$ cat config.mk
export PLATFORM = ihp-sg13g2
export DESIGN_NAME = ctrl_pipe_stallable
export DESIGN_NICKNAME = d
export VERILOG_FILES = /design/src/rtl/ctrl_pipe_stallable_pkg.sv /design/src/rtl/ctrl_pipe_stallable_cond_eval.sv /design/src/rtl/ctrl_pipe_stallable.sv
export SDC_FILE = /design/constraint.sdc
export NUM_CORES = 1
export LEC_CHECK = 0
export ABC_CLOCK_PERIOD_IN_PS = 2200
export BUFFER_PORTS_ARGS = -buffer_cell sg13g2_buf_2
export CAP_MARGIN = 20
export CORE_MARGIN = 24
export CORE_UTILIZATION = 40
export CTS_BUF_LIST = sg13g2_buf_4
export DETAILED_ROUTE_END_ITERATION = 10
export PLACE_DENSITY = 0.65
export SYNTH_ARGS = -nofsm -noshare
export SYNTH_HDL_FRONTEND = slang
export SYNTH_HIERARCHICAL = 1
export SYNTH_SLANG_ARGS = --single-unit
$ cat constraint.sdc
create_clock -name clk -period 2.2 [get_ports clk]
set_clock_uncertainty 0.2 [all_clocks]
set_input_delay 0.22 -clock clk [delete_from_list [all_inputs] [get_ports clk]]
set_output_delay 0.22 -clock clk [all_outputs]
set_load 0.05 [all_outputs]
$ cat src/rtl/ctrl_pipe_stallable_pkg.sv
// Shared constants for the stallable control pipeline: ARM condition codes,
// NZCV bit positions and the widths/field positions of each stage bundle.
package ctrl_pipe_stallable_pkg;

    localparam logic [3:0] COND_EQ = 4'h0;
    localparam logic [3:0] COND_NE = 4'h1;
    localparam logic [3:0] COND_CS = 4'h2;
    localparam logic [3:0] COND_CC = 4'h3;
    localparam logic [3:0] COND_MI = 4'h4;
    localparam logic [3:0] COND_PL = 4'h5;
    localparam logic [3:0] COND_VS = 4'h6;
    localparam logic [3:0] COND_VC = 4'h7;
    localparam logic [3:0] COND_HI = 4'h8;
    localparam logic [3:0] COND_LS = 4'h9;
    localparam logic [3:0] COND_GE = 4'hA;
    localparam logic [3:0] COND_LT = 4'hB;
    localparam logic [3:0] COND_GT = 4'hC;
    localparam logic [3:0] COND_LE = 4'hD;
    localparam logic [3:0] COND_AL = 4'hE;

    localparam int FLAG_N = 3;
    localparam int FLAG_Z = 2;
    localparam int FLAG_C = 1;
    localparam int FLAG_V = 0;

    // D->E bundle: 14 control bits, the ALU field, then a 4-bit tag (valid in bit 0).
    localparam int DE_CTRL_W = 14;
    localparam int DE_TAG_W  = 4;

    localparam int M_W = 4;
    localparam int M_REGWRITE = 3;
    localparam int M_MEMWRITE = 2;
    localparam int M_MEMTOREG = 1;
    localparam int M_PCSRC    = 0;

    localparam int W_W = 3;
    localparam int W_REGWRITE = 2;
    localparam int W_MEMTOREG = 1;
    localparam int W_PCSRC    = 0;

    function automatic int deWidth(input int aluCtrlW);
        return DE_CTRL_W + aluCtrlW + DE_TAG_W;
    endfunction

endpackage

$ cat src/rtl/ctrl_pipe_stallable_cond_eval.sv
// ARM condition evaluator: decides whether the E-stage instruction executes
// given its condition field and the current NZCV flags.
module cond_eval
    import ctrl_pipe_stallable_pkg::*;
(
    input  logic [3:0] CondE,
    input  logic [3:0] Flags,
    output logic       CondEx
);

    logic n, z, c, v;

    assign n = Flags[FLAG_N];
    assign z = Flags[FLAG_Z];
    assign c = Flags[FLAG_C];
    assign v = Flags[FLAG_V];

    always_comb begin
        CondEx = 1'b1;
        case (CondE)
            COND_EQ: CondEx = z;
            COND_NE: CondEx = ~z;
            COND_CS: CondEx = c;
            COND_CC: CondEx = ~c;
            COND_MI: CondEx = n;
            COND_PL: CondEx = ~n;
            COND_VS: CondEx = v;
            COND_VC: CondEx = ~v;
            COND_HI: CondEx = c & ~z;
            COND_LS: CondEx = ~c | z;
            COND_GE: CondEx = (n == v);
            COND_LT: CondEx = (n != v);
            COND_GT: CondEx = ~z & (n == v);
            COND_LE: CondEx = z | (n != v);
            default: CondEx = 1'b1;
        endcase
    end

endmodule

$ cat src/rtl/ctrl_pipe_stallable.sv
// Control-signal pipeline D -> E -> M1..Mn -> W with per-stage stall/flush,
// an NZCV flag register updated from E, and a pending-PC-write indicator.
module ctrl_pipe_stallable
    import ctrl_pipe_stallable_pkg::*;
#(
    parameter int ALUCTRL_W  = 5,
    parameter int MEM_STAGES = 1
) (
    input  logic                 clk,
    input  logic                 reset,
    input  logic                 PCSrcD,
    input  logic                 RegWriteD,
    input  logic                 MemtoRegD,
    input  logic                 MemWriteD,
    input  logic                 BranchD,
    input  logic                 ALUSrcD,
    input  logic                 NoWriteD,
    input  logic                 IgRnD,
    input  logic [ALUCTRL_W-1:0] ALUControlD,
    input  logic [1:0]           FlagWriteD,
    input  logic [3:0]           CondD,
    input  logic [3:0]           ALUFlags,
    input  logic                 StallE,
    input  logic                 FlushE,
    input  logic                 StallM,
    input  logic                 FlushM,
    output logic [ALUCTRL_W-1:0] ALUControlE,
    output logic                 ALUSrcE,
    output logic                 IgRnE,
    output logic                 MemtoRegE,
    output logic                 BranchTakenE,
    output logic                 PCSrcE,
    output logic                 CondExE,
    output logic                 RegWriteM,
    output logic                 MemWriteM,
    output logic                 MemtoRegM,
    output logic                 PCSrcM,
    output logic                 RegWriteW,
    output logic                 MemtoRegW,
    output logic                 PCSrcW,
    output logic [3:0]           Flags,
    output logic                 PCWrPending
);

    localparam int DE_W = deWidth(ALUCTRL_W);

    logic stallEEff;
    assign stallEEff = StallE | StallM;

    logic [DE_W-1:0] deStage_d, deStage_q;

    // The valid tag distinguishes a real instruction from a flush/reset bubble.
    assign deStage_d = {PCSrcD, RegWriteD, MemtoRegD, MemWriteD, BranchD, ALUSrcD,
                        NoWriteD, IgRnD, FlagWriteD, CondD, ALUControlD, 3'b000, 1'b1};

    always_ff @(posedge clk or negedge reset) begin
        if (!reset)
            deStage_q <= '0;
        else if (FlushE)
            deStage_q <= '0;
        else if (!stallEEff)
            deStage_q <= deStage_d;
    end

    logic                 ePcSrc, eRegWrite, eMemtoReg, eMemWrite, eBranch;
    logic                 eAluSrc, eNoWrite, eIgRn, eValid;
    logic [1:0]           eFlagWrite;
    logic [3:0]           eCond;
    logic [ALUCTRL_W-1:0] eAluControl;
    logic [2:0]           unusedSpareE;

    assign {ePcSrc, eRegWrite, eMemtoReg, eMemWrite, eBranch, eAluSrc, eNoWrite, eIgRn,
            eFlagWrite, eCond, eAluControl, unusedSpareE, eValid} = deStage_q;

    logic [3:0] flags_q;
    logic       condPass, condExE;

    cond_eval uCondEval (
        .CondE  (eCond),
        .Flags  (flags_q),
        .CondEx (condPass)
    );

    assign condExE = condPass & eValid;

    logic [M_W-1:0] mEntry;
    assign mEntry = {eRegWrite & condExE & ~eNoWrite, eMemWrite & condExE,
                     eMemtoReg, ePcSrc & condExE};

    logic [M_W-1:0]        mStageOut [MEM_STAGES];
    logic [MEM_STAGES-1:0] mPcSrc;

    for (genvar i = 0; i < MEM_STAGES; i++) begin : gMem
        logic [M_W-1:0] stage_d, stage_q;

        if (i == 0) begin : gFirst
            assign stage_d = (FlushM | stallEEff) ? '0 : mEntry;
        end else begin : gRest
            assign stage_d = mStageOut[i-1];
        end

        always_ff @(posedge clk or negedge reset) begin
            if (!reset)
                stage_q <= '0;
            else if (!StallM)
                stage_q <= stage_d;
        end

        assign mStageOut[i] = stage_q;
        assign mPcSrc[i]    = stage_q[M_PCSRC];
    end

    logic [M_W-1:0] mLast;
    assign mLast = mStageOut[MEM_STAGES-1];

    logic [W_W-1:0] wStage_d, wStage_q;
    assign wStage_d = StallM ? '0 : {mLast[M_REGWRITE], mLast[M_MEMTOREG], mLast[M_PCSRC]};

    always_ff @(posedge clk or negedge reset) begin
        if (!reset)
            wStage_q <= '0;
        else
            wStage_q <= wStage_d;
    end

    // Flags change only on the edge where the E instruction actually leaves E.
    always_ff @(posedge clk or negedge reset) begin
        if (!reset) begin
            flags_q <= '0;
        end else if (!stallEEff && !FlushE && condExE) begin
            if (eFlagWrite[1])
                flags_q[FLAG_N:FLAG_Z] <= ALUFlags[FLAG_N:FLAG_Z];
            if (eFlagWrite[0])
                flags_q[FLAG_C:FLAG_V] <= ALUFlags[FLAG_C:FLAG_V];
        end
    end

    assign ALUControlE  = eAluControl;
    assign ALUSrcE      = eAluSrc;
    assign IgRnE        = eIgRn;
    assign MemtoRegE    = eMemtoReg;
    assign BranchTakenE = eBranch & condExE;
    assign PCSrcE       = ePcSrc & condExE;
    assign CondExE      = condExE;

    assign RegWriteM = mLast[M_REGWRITE];
    assign MemWriteM = mLast[M_MEMWRITE];
    assign MemtoRegM = mLast[M_MEMTOREG];
    assign PCSrcM    = mLast[M_PCSRC];

    assign RegWriteW = wStage_q[W_REGWRITE];
    assign MemtoRegW = wStage_q[W_MEMTOREG];
    assign PCSrcW    = wStage_q[W_PCSRC];

    assign Flags = flags_q;

    // Held low during reset so every output reads zero while reset is asserted.
    assign PCWrPending = reset & (PCSrcD | ePcSrc | (|mPcSrc));

endmodule

Word level (Yosys, flattened, before mapping)

Cells that the tools add are included.

Flip-flop bits (word level): 34
Latch bits: 0
Bits in writable memories: 0
Memory bits (read-only): 0
Input bits: 29
Word-level logic and storage cells: 53
Memories kept: 0

$add $sub $neg: 0
Multipliers: 0
Divide/modulo/power cells: 0
$lt $le $gt $ge: 0
Equality and inequality tests: 16
Shift operators: 0
Multiplexer cells: 5
Bitwise operators: 20
Reduce and logical (&&, ||, !) cells: 7

Operators with widths:

| cell                                           | count |
|---|---|
| two-way mux 23 bit                             | 2 |
| == test 4 bit (second input constant)          | 6 |
| == test 4 x 3 -> 1 bit (second input constant) | 4 |
| one-hot mux 1 bit (14 select lines)            | 1 |
| bitwise AND 1 bit                              | 9 |
| == test 4 x 2 -> 1 bit (second input constant) | 2 |
| bitwise OR 1 bit                               | 6 |
| inverter 1 bit                                 | 5 |
| == test 4 x 1 -> 1 bit (second input constant) | 1 |
| zero test 4 bit                                | 1 |
| two-way mux 4 bit                              | 1 |
| AND reduction 2 bit                            | 2 |
| two-way mux 3 bit                              | 1 |
| logical AND 1 bit                              | 2 |
| zero test 1 bit                                | 2 |
| inequality test 2 bit (second input constant)  | 1 |
| == test 1 bit                                  | 1 |
| inequality test 1 bit                          | 1 |

Logic depth before layout (Yosys ltp)

Depth in word-level cells: 7
Mapped depth: 8

Cells and area by module

Netlist, hierarchy kept.

Modules (own cells, without submodules):

| module              | times used | cells an instance | area an instance (um^2) |
|---|---|---|---|
| ctrl_pipe_stallable | 1          | 130               | 2431.3 |
| cond_eval           | 1          | 24                | 284.9 |

Worst setup path before layout

No wires, ideal clock.

Path kind: reg2out
Start: register flags_q[3] (netlist: Flags[3])
End: output BranchTakenE
Arrival: 1462 ps
Slack: 318 ps
Cell stages (with the launch flop): 8
Buffers on the path: 1
Cell sequence: dfrbpq_1 xnor2_1 nand3b_1 a221oi_1 a21o_1 and2_1 buf_1 and2_1

Cells in the longest elaborated chain, start to end: 5
Elaborated cells on any way between the ends: 8

Ends and longest elaborated chain:

| item                                                          | line                                                                     | RTL |
|---|---|---|
| from (decl)                                                   | ctrl_pipe_stallable.sv:75                                                | `logic [3:0] flags_q;` |
| from (signal, indexed assignment)                             | ctrl_pipe_stallable.sv:132                                               | `flags_q[FLAG_N:FLAG_Z] <= ALUFlags[FLAG_N:FLAG_Z];` |
| from (signal, indexed assignment)                             | ctrl_pipe_stallable.sv:134                                               | `flags_q[FLAG_C:FLAG_V] <= ALUFlags[FLAG_C:FLAG_V];` |
| inequality test 1 bit / == test 1 bit (equally long branches) | -                                                                        |  |
| bitwise OR 1 bit / bitwise AND 1 bit (equally long branches)  | ctrl_pipe_stallable_cond_eval.sv:34, ctrl_pipe_stallable_cond_eval.sv:33 |  |
| one-hot mux 1 bit (14 select lines) (*)                       | ctrl_pipe_stallable_cond_eval.sv:20                                      | `case (CondE)` |
| via condPass                                                  | ctrl_pipe_stallable.sv:76                                                | `logic condPass, condExE;` |
| bitwise AND 1 bit (*)                                         | ctrl_pipe_stallable.sv:84                                                | `assign condExE = condPass & eValid;` |
| via CondExE                                                   | ctrl_pipe_stallable.sv:33                                                | `output logic CondExE,` |
| bitwise AND 1 bit (*)                                         | ctrl_pipe_stallable.sv:142                                               | `assign BranchTakenE = eBranch & condExE;` |
| to (decl)                                                     | ctrl_pipe_stallable.sv:31                                                | `output logic BranchTakenE,` |

Mark *: on every way through the listed nets, which the timed path passes. The rest lies on a longest branch.

Worst setup path after layout

Start: register flags_q[3] (netlist: Flags[3])
End: output BranchTakenE

Cells in the longest elaborated chain, start to end: 5
Elaborated cells on any way between the ends: 8

Ends and longest elaborated chain:

| item                                                          | line |
|---|---|
| inequality test 1 bit / == test 1 bit (equally long branches) | - |
| bitwise OR 1 bit / bitwise AND 1 bit (equally long branches)  | ctrl_pipe_stallable_cond_eval.sv:34, ctrl_pipe_stallable_cond_eval.sv:33 |
| one-hot mux 1 bit (14 select lines) (*)                       | ctrl_pipe_stallable_cond_eval.sv:20 |
| via condPass                                                  | ctrl_pipe_stallable.sv:76 |
| bitwise AND 1 bit (*)                                         | ctrl_pipe_stallable.sv:84 |
| bitwise AND 1 bit (*)                                         | ctrl_pipe_stallable.sv:142 |

Marks and branches as above.

==> run_summary.xml <==
<?xml version="1.0" encoding="UTF-8"?>
<metrics>
  <group name="outcome">
    <metric name="outcome" unit="">finished clean</metric>
  </group>
  <group name="global_routing">
    <metric name="grt_pass1_vias" unit="">1309</metric>
    <metric name="wire_length_of_the_first_global_routing_pass" unit="um">8726</metric>
    <metric name="grtUsageTotal" unit="%">4.730</metric>
    <metric name="grt_antenna_before_repair" unit="">0</metric>
    <metric name="maximum_number_of_pins_on_one_net_before_global_route_repair" unit="">9</metric>
    <metric name="globalRouteOverflowTotal" unit="">0</metric>
  </group>
  <group name="critical_path">
    <metric name="cp_max_stage_cell" unit="">dfrbpq_1</metric>
    <metric name="critical_path.max_stage_delay" unit="ns">0.23</metric>
    <metric name="cell_by_cell_listing_of_the_critical_path" unit="">xnor2_1 -&gt; nand3b_1 -&gt; a221oi_1 -&gt; a21o_1 -&gt; and2_1 -&gt; and2_1 -&gt; buf_2</metric>
    <metric name="worstReg2RegStart" unit="">Flags[3]</metric>
    <metric name="critPathKind" unit="">flip-flop to output pin</metric>
    <metric name="maximum_net_fanout_on_the_critical_path" unit="">6</metric>
    <metric name="worst_path_dominant_cell_family" unit="">simple AND/OR/NAND/NOR gates</metric>
    <metric name="timing.reg2reg.worst_path_depth" unit="">7</metric>
    <metric name="worst-path-buf-inv" unit="">1</metric>
    <metric name="critical_path_startpoint_category" unit="">flip-flop</metric>
    <metric name="critPathArrivalTime" unit="ns">1.42</metric>
    <metric name="reg2reg_setup_slack" unit="ns">0.59</metric>
    <metric name="path_common_cell" unit="">and2_1</metric>
    <metric name="crit_path_end_kind" unit="">output pin</metric>
    <metric name="critical_path.startpoint" unit="">Flags[3]</metric>
    <metric name="endpoint" unit="">BranchTakenE</metric>
    <metric name="worstSetupPathDepth" unit="">7</metric>
    <metric name="critical_path.reg2reg.endpoint" unit="">Flags[0]</metric>
    <metric name="worst_ep_required_time" unit="ns">1.78</metric>
  </group>
  <group name="cts">
    <metric name="cts.root.buffer_cell" unit="">buf_4</metric>
    <metric name="cts.htree.levels" unit="">3</metric>
    <metric name="cts.reportedPaths.clkPinSlew" unit="ns">0.04</metric>
    <metric name="post-cts-setup-buffers" unit="">0</metric>
    <metric name="clock_latency" unit="ns">0.22</metric>
    <metric name="number_of_buffers_inserted_during_clock_tree_synthesis" unit="">9</metric>
    <metric name="post_cts_resize_count" unit="">0</metric>
    <metric name="postCtsHoldBufs" unit="">24</metric>
    <metric name="tritoncts" unit="">done</metric>
    <metric name="ctsLongestPathBuffers" unit="">2</metric>
    <metric name="clkSinkCount" unit="">31</metric>
  </group>
  <group name="yosys">
    <metric name="seq_total_area_yosys" unit="%">55.91</metric>
    <metric name="postSynthNetCount" unit="">183</metric>
    <metric name="yosysTopAreaCell" unit="">dfrbpq_1</metric>
    <metric name="synth_area" unit="um^2">2716</metric>
    <metric name="syn-instance-count" unit="">154</metric>
    <metric name="synth.lib_cells_used.distinct" unit="">24</metric>
    <metric name="synth.ff_latch_count" unit="">31</metric>
    <metric name="yosys_warnings" unit="">4</metric>
    <metric name="synth.area.top_cells" unit="">dfrbpq_1, o21ai_1, nand2_1</metric>
    <metric name="yosys.area.top_type_share" unit="%">55.91</metric>
    <metric name="syn_avg_cell_area" unit="um^2">17.64</metric>
  </group>
  <group name="timing">
    <metric name="setup_tns" unit="ns">0</metric>
    <metric name="setup_repair_after_global_routing_missed_its_margin" unit="">false</metric>
    <metric name="timing.final.crit_share" unit="%">83.48</metric>
    <metric name="drv_fanout" unit="">0</metric>
    <metric name="fmax" unit="GHz">0.5445</metric>
    <metric name="worst-slew-pin-transition" unit="ns">0.2070</metric>
    <metric name="normalized_max_slew_margin" unit="%">91.75</metric>
    <metric name="final.hold.worst_slack" unit="ns">0.02137</metric>
    <metric name="timing.final.max_slew_violations" unit="">0</metric>
    <metric name="setup-violations-final" unit="">0</metric>
    <metric name="final_hold_viol_count" unit="">0</metric>
    <metric name="min_period" unit="ns">1.837</metric>
  </group>
  <group name="drt">
    <metric name="postRouteWirelength" unit="um">5621</metric>
    <metric name="detailroute.wirelength.metal3" unit="um">2394</metric>
    <metric name="detailroute.via_count" unit="">1235</metric>
    <metric name="routed-wl-metal4" unit="um">66</metric>
    <metric name="wl_per_cell" unit="um">23.52</metric>
    <metric name="dr.max_layer_used" unit="">Metal4</metric>
    <metric name="ant_nets" unit="">0</metric>
    <metric name="post_drt_via_cell_ratio" unit="">5.167</metric>
    <metric name="dr.pass1.iters" unit="">4</metric>
    <metric name="wire_length_on_metal2" unit="um">3160</metric>
    <metric name="dr.first_iter.drc_count" unit="">56</metric>
    <metric name="drcViolationCount" unit="">0</metric>
  </group>
  <group name="place">
    <metric name="io_buffers" unit="">51</metric>
    <metric name="postPlaceCellArea" unit="um^2">3099</metric>
    <metric name="post-dp-hpwl" unit="um">4211</metric>
    <metric name="gpl.final_weighted_congestion" unit="">0.5263</metric>
  </group>
  <group name="finish">
    <metric name="final_cell_mix" unit="">buf_2, dfrbpq_1, inv_1</metric>
    <metric name="nets" unit="">269</metric>
    <metric name="multi_input_comb_area" unit="um^2">905.4</metric>
    <metric name="area_growth_syn_to_layout" unit="%">33.53</metric>
    <metric name="final_design_area_no_fill" unit="um^2">3627</metric>
    <metric name="antenna-diode-count" unit="">0</metric>
    <metric name="filler_cell_count" unit="">349</metric>
    <metric name="drive_gt1_share" unit="%">26.78</metric>
    <metric name="area.sequential" unit="um^2">1519</metric>
    <metric name="final_common_cell" unit="">buf_2</metric>
  </group>
  <group name="worst_hold_path">
    <metric name="timing.hold.worst.class" unit="">primary input to flip-flop</metric>
  </group>
  <group name="power">
    <metric name="totalPowerFinal" unit="mW">1.188</metric>
    <metric name="vdd_drop_max" unit="mV">2.363</metric>
    <metric name="p_leak" unit="nW">205.7</metric>
    <metric name="power_density" unit="nW/um^2">327.6</metric>
  </group>
  <group name="floorplan">
    <metric name="die_ar" unit="um^2">17010</metric>
    <metric name="die_y" unit="um">130.4</metric>
    <metric name="chipWidth" unit="um">130.4</metric>
    <metric name="floorplan.tapcells" unit="">0</metric>
    <metric name="initial_utilization" unit="%">41.69</metric>
    <metric name="pin_count" unit="">52</metric>
    <metric name="core_region_area" unit="um^2">6516</metric>
    <metric name="fp-row-count" unit="">21</metric>
  </group>
  <group name="flow_run">
    <metric name="drv_cap" unit="">0</metric>
  </group>
</metrics>
-- metal layers --
layer / vias to the layer above / track usage (%)
Metal1: 687 / -
Metal2: 538 / 12.32
Metal3: 10 / 7.207
Metal4: 0 / 0
Metal5: - / 0
-- Yosys cell counts --
cell type / instances
nor2_2: 1
nand2b_1: 2
nor2_1: 4
and2_1: 6
nor3_2: 1
mux2_2: 1
buf_8: 5
a21o_1: 4
dfrbpq_1: 31
mux4_1: 1
mux2_1: 4
a21oi_1: 2
inv_1: 24
xnor2_1: 2
buf_1: 6
a221oi_1: 3
and3_1: 4
nor3_1: 3
nand2_1: 20
a22oi_1: 1
or2_1: 1
nand3b_1: 2
o21ai_1: 20
nor2b_1: 6
-- through the flow --
step | worst slack (ns) | cells | utilization (%)
after floorplan | 0.3175 | 154 | -
after global placement | 0.6317 | 205 | 47.56
after detailed placement | 0.6115 | 205 | 47.56
after CTS | 0.3507 | 239 | 55.67
after global routing | 0.1987 | 239 | 55.67
final | 0.3635 | 239 | 55.67
-- worst min-delay path: cells and delay by family --
family | cells | cell delay [ns]
AO/OA/AOI/OAI | 1 | 0.06
buffers and inverters | 2 | 0.10
AND/OR/NAND/NOR | 1 | 0.03
-- power by group --
part | switching (mW) | internal [mW]
combinational | 0.0562 | 0.0583
clock | 0.128 | 0.150
sequential | 0.00976 | 0.786
total | 0.194 | 0.995
-- layout make-up --
| cell class | instances | area share [%] |
|---|---|---|
| Clock buffer | 9 | 3.602 |
| Clock inverter | 1 | 0.1501 |
| Inverter | 24 | 3.602 |
| Multi-Input combinational cell | 88 | 24.96 |
| Sequential cell | 31 | 41.87 |
| Timing Repair Buffer | 86 | 25.81 |
-- flip-flops by register name, summed over array words and instances, names as in the netlist --
register and count:
gMem.stage_q 4, wStage_q 3, Flags 4, deStage_q 20
-- how the worst min path moves through the flow --
stage / start / endpoint / slack [ns] / depth (start not counted)
2_1_floorplan: deStage_q[4] / deStage_q[4] / 0.07 / 2
3_3_place_gp: gMem[0].stage_q[1] / wStage_q[1] / 0.09 / 1
3_5_place_dp: gMem[0].stage_q[3] / wStage_q[2] / 0.09 / 1
4_1_cts: FlushM / gMem[0].stage_q[1] / 0.007 / 4
5_1_grt: FlushM / gMem[0].stage_q[1] / 0.006 / 4
6_report: FlushM / gMem[0].stage_q[1] / 0.02 / 4
-- cells by family after synthesis --
logic type      share of synthesized area (%)
simple gates                            16.23
buf+inv                                 10.75
flops                                   55.91
compound gates                          11.22
mux                                     4.810
xor+xnor                                1.069
Power figures use the tool's default switching activity.
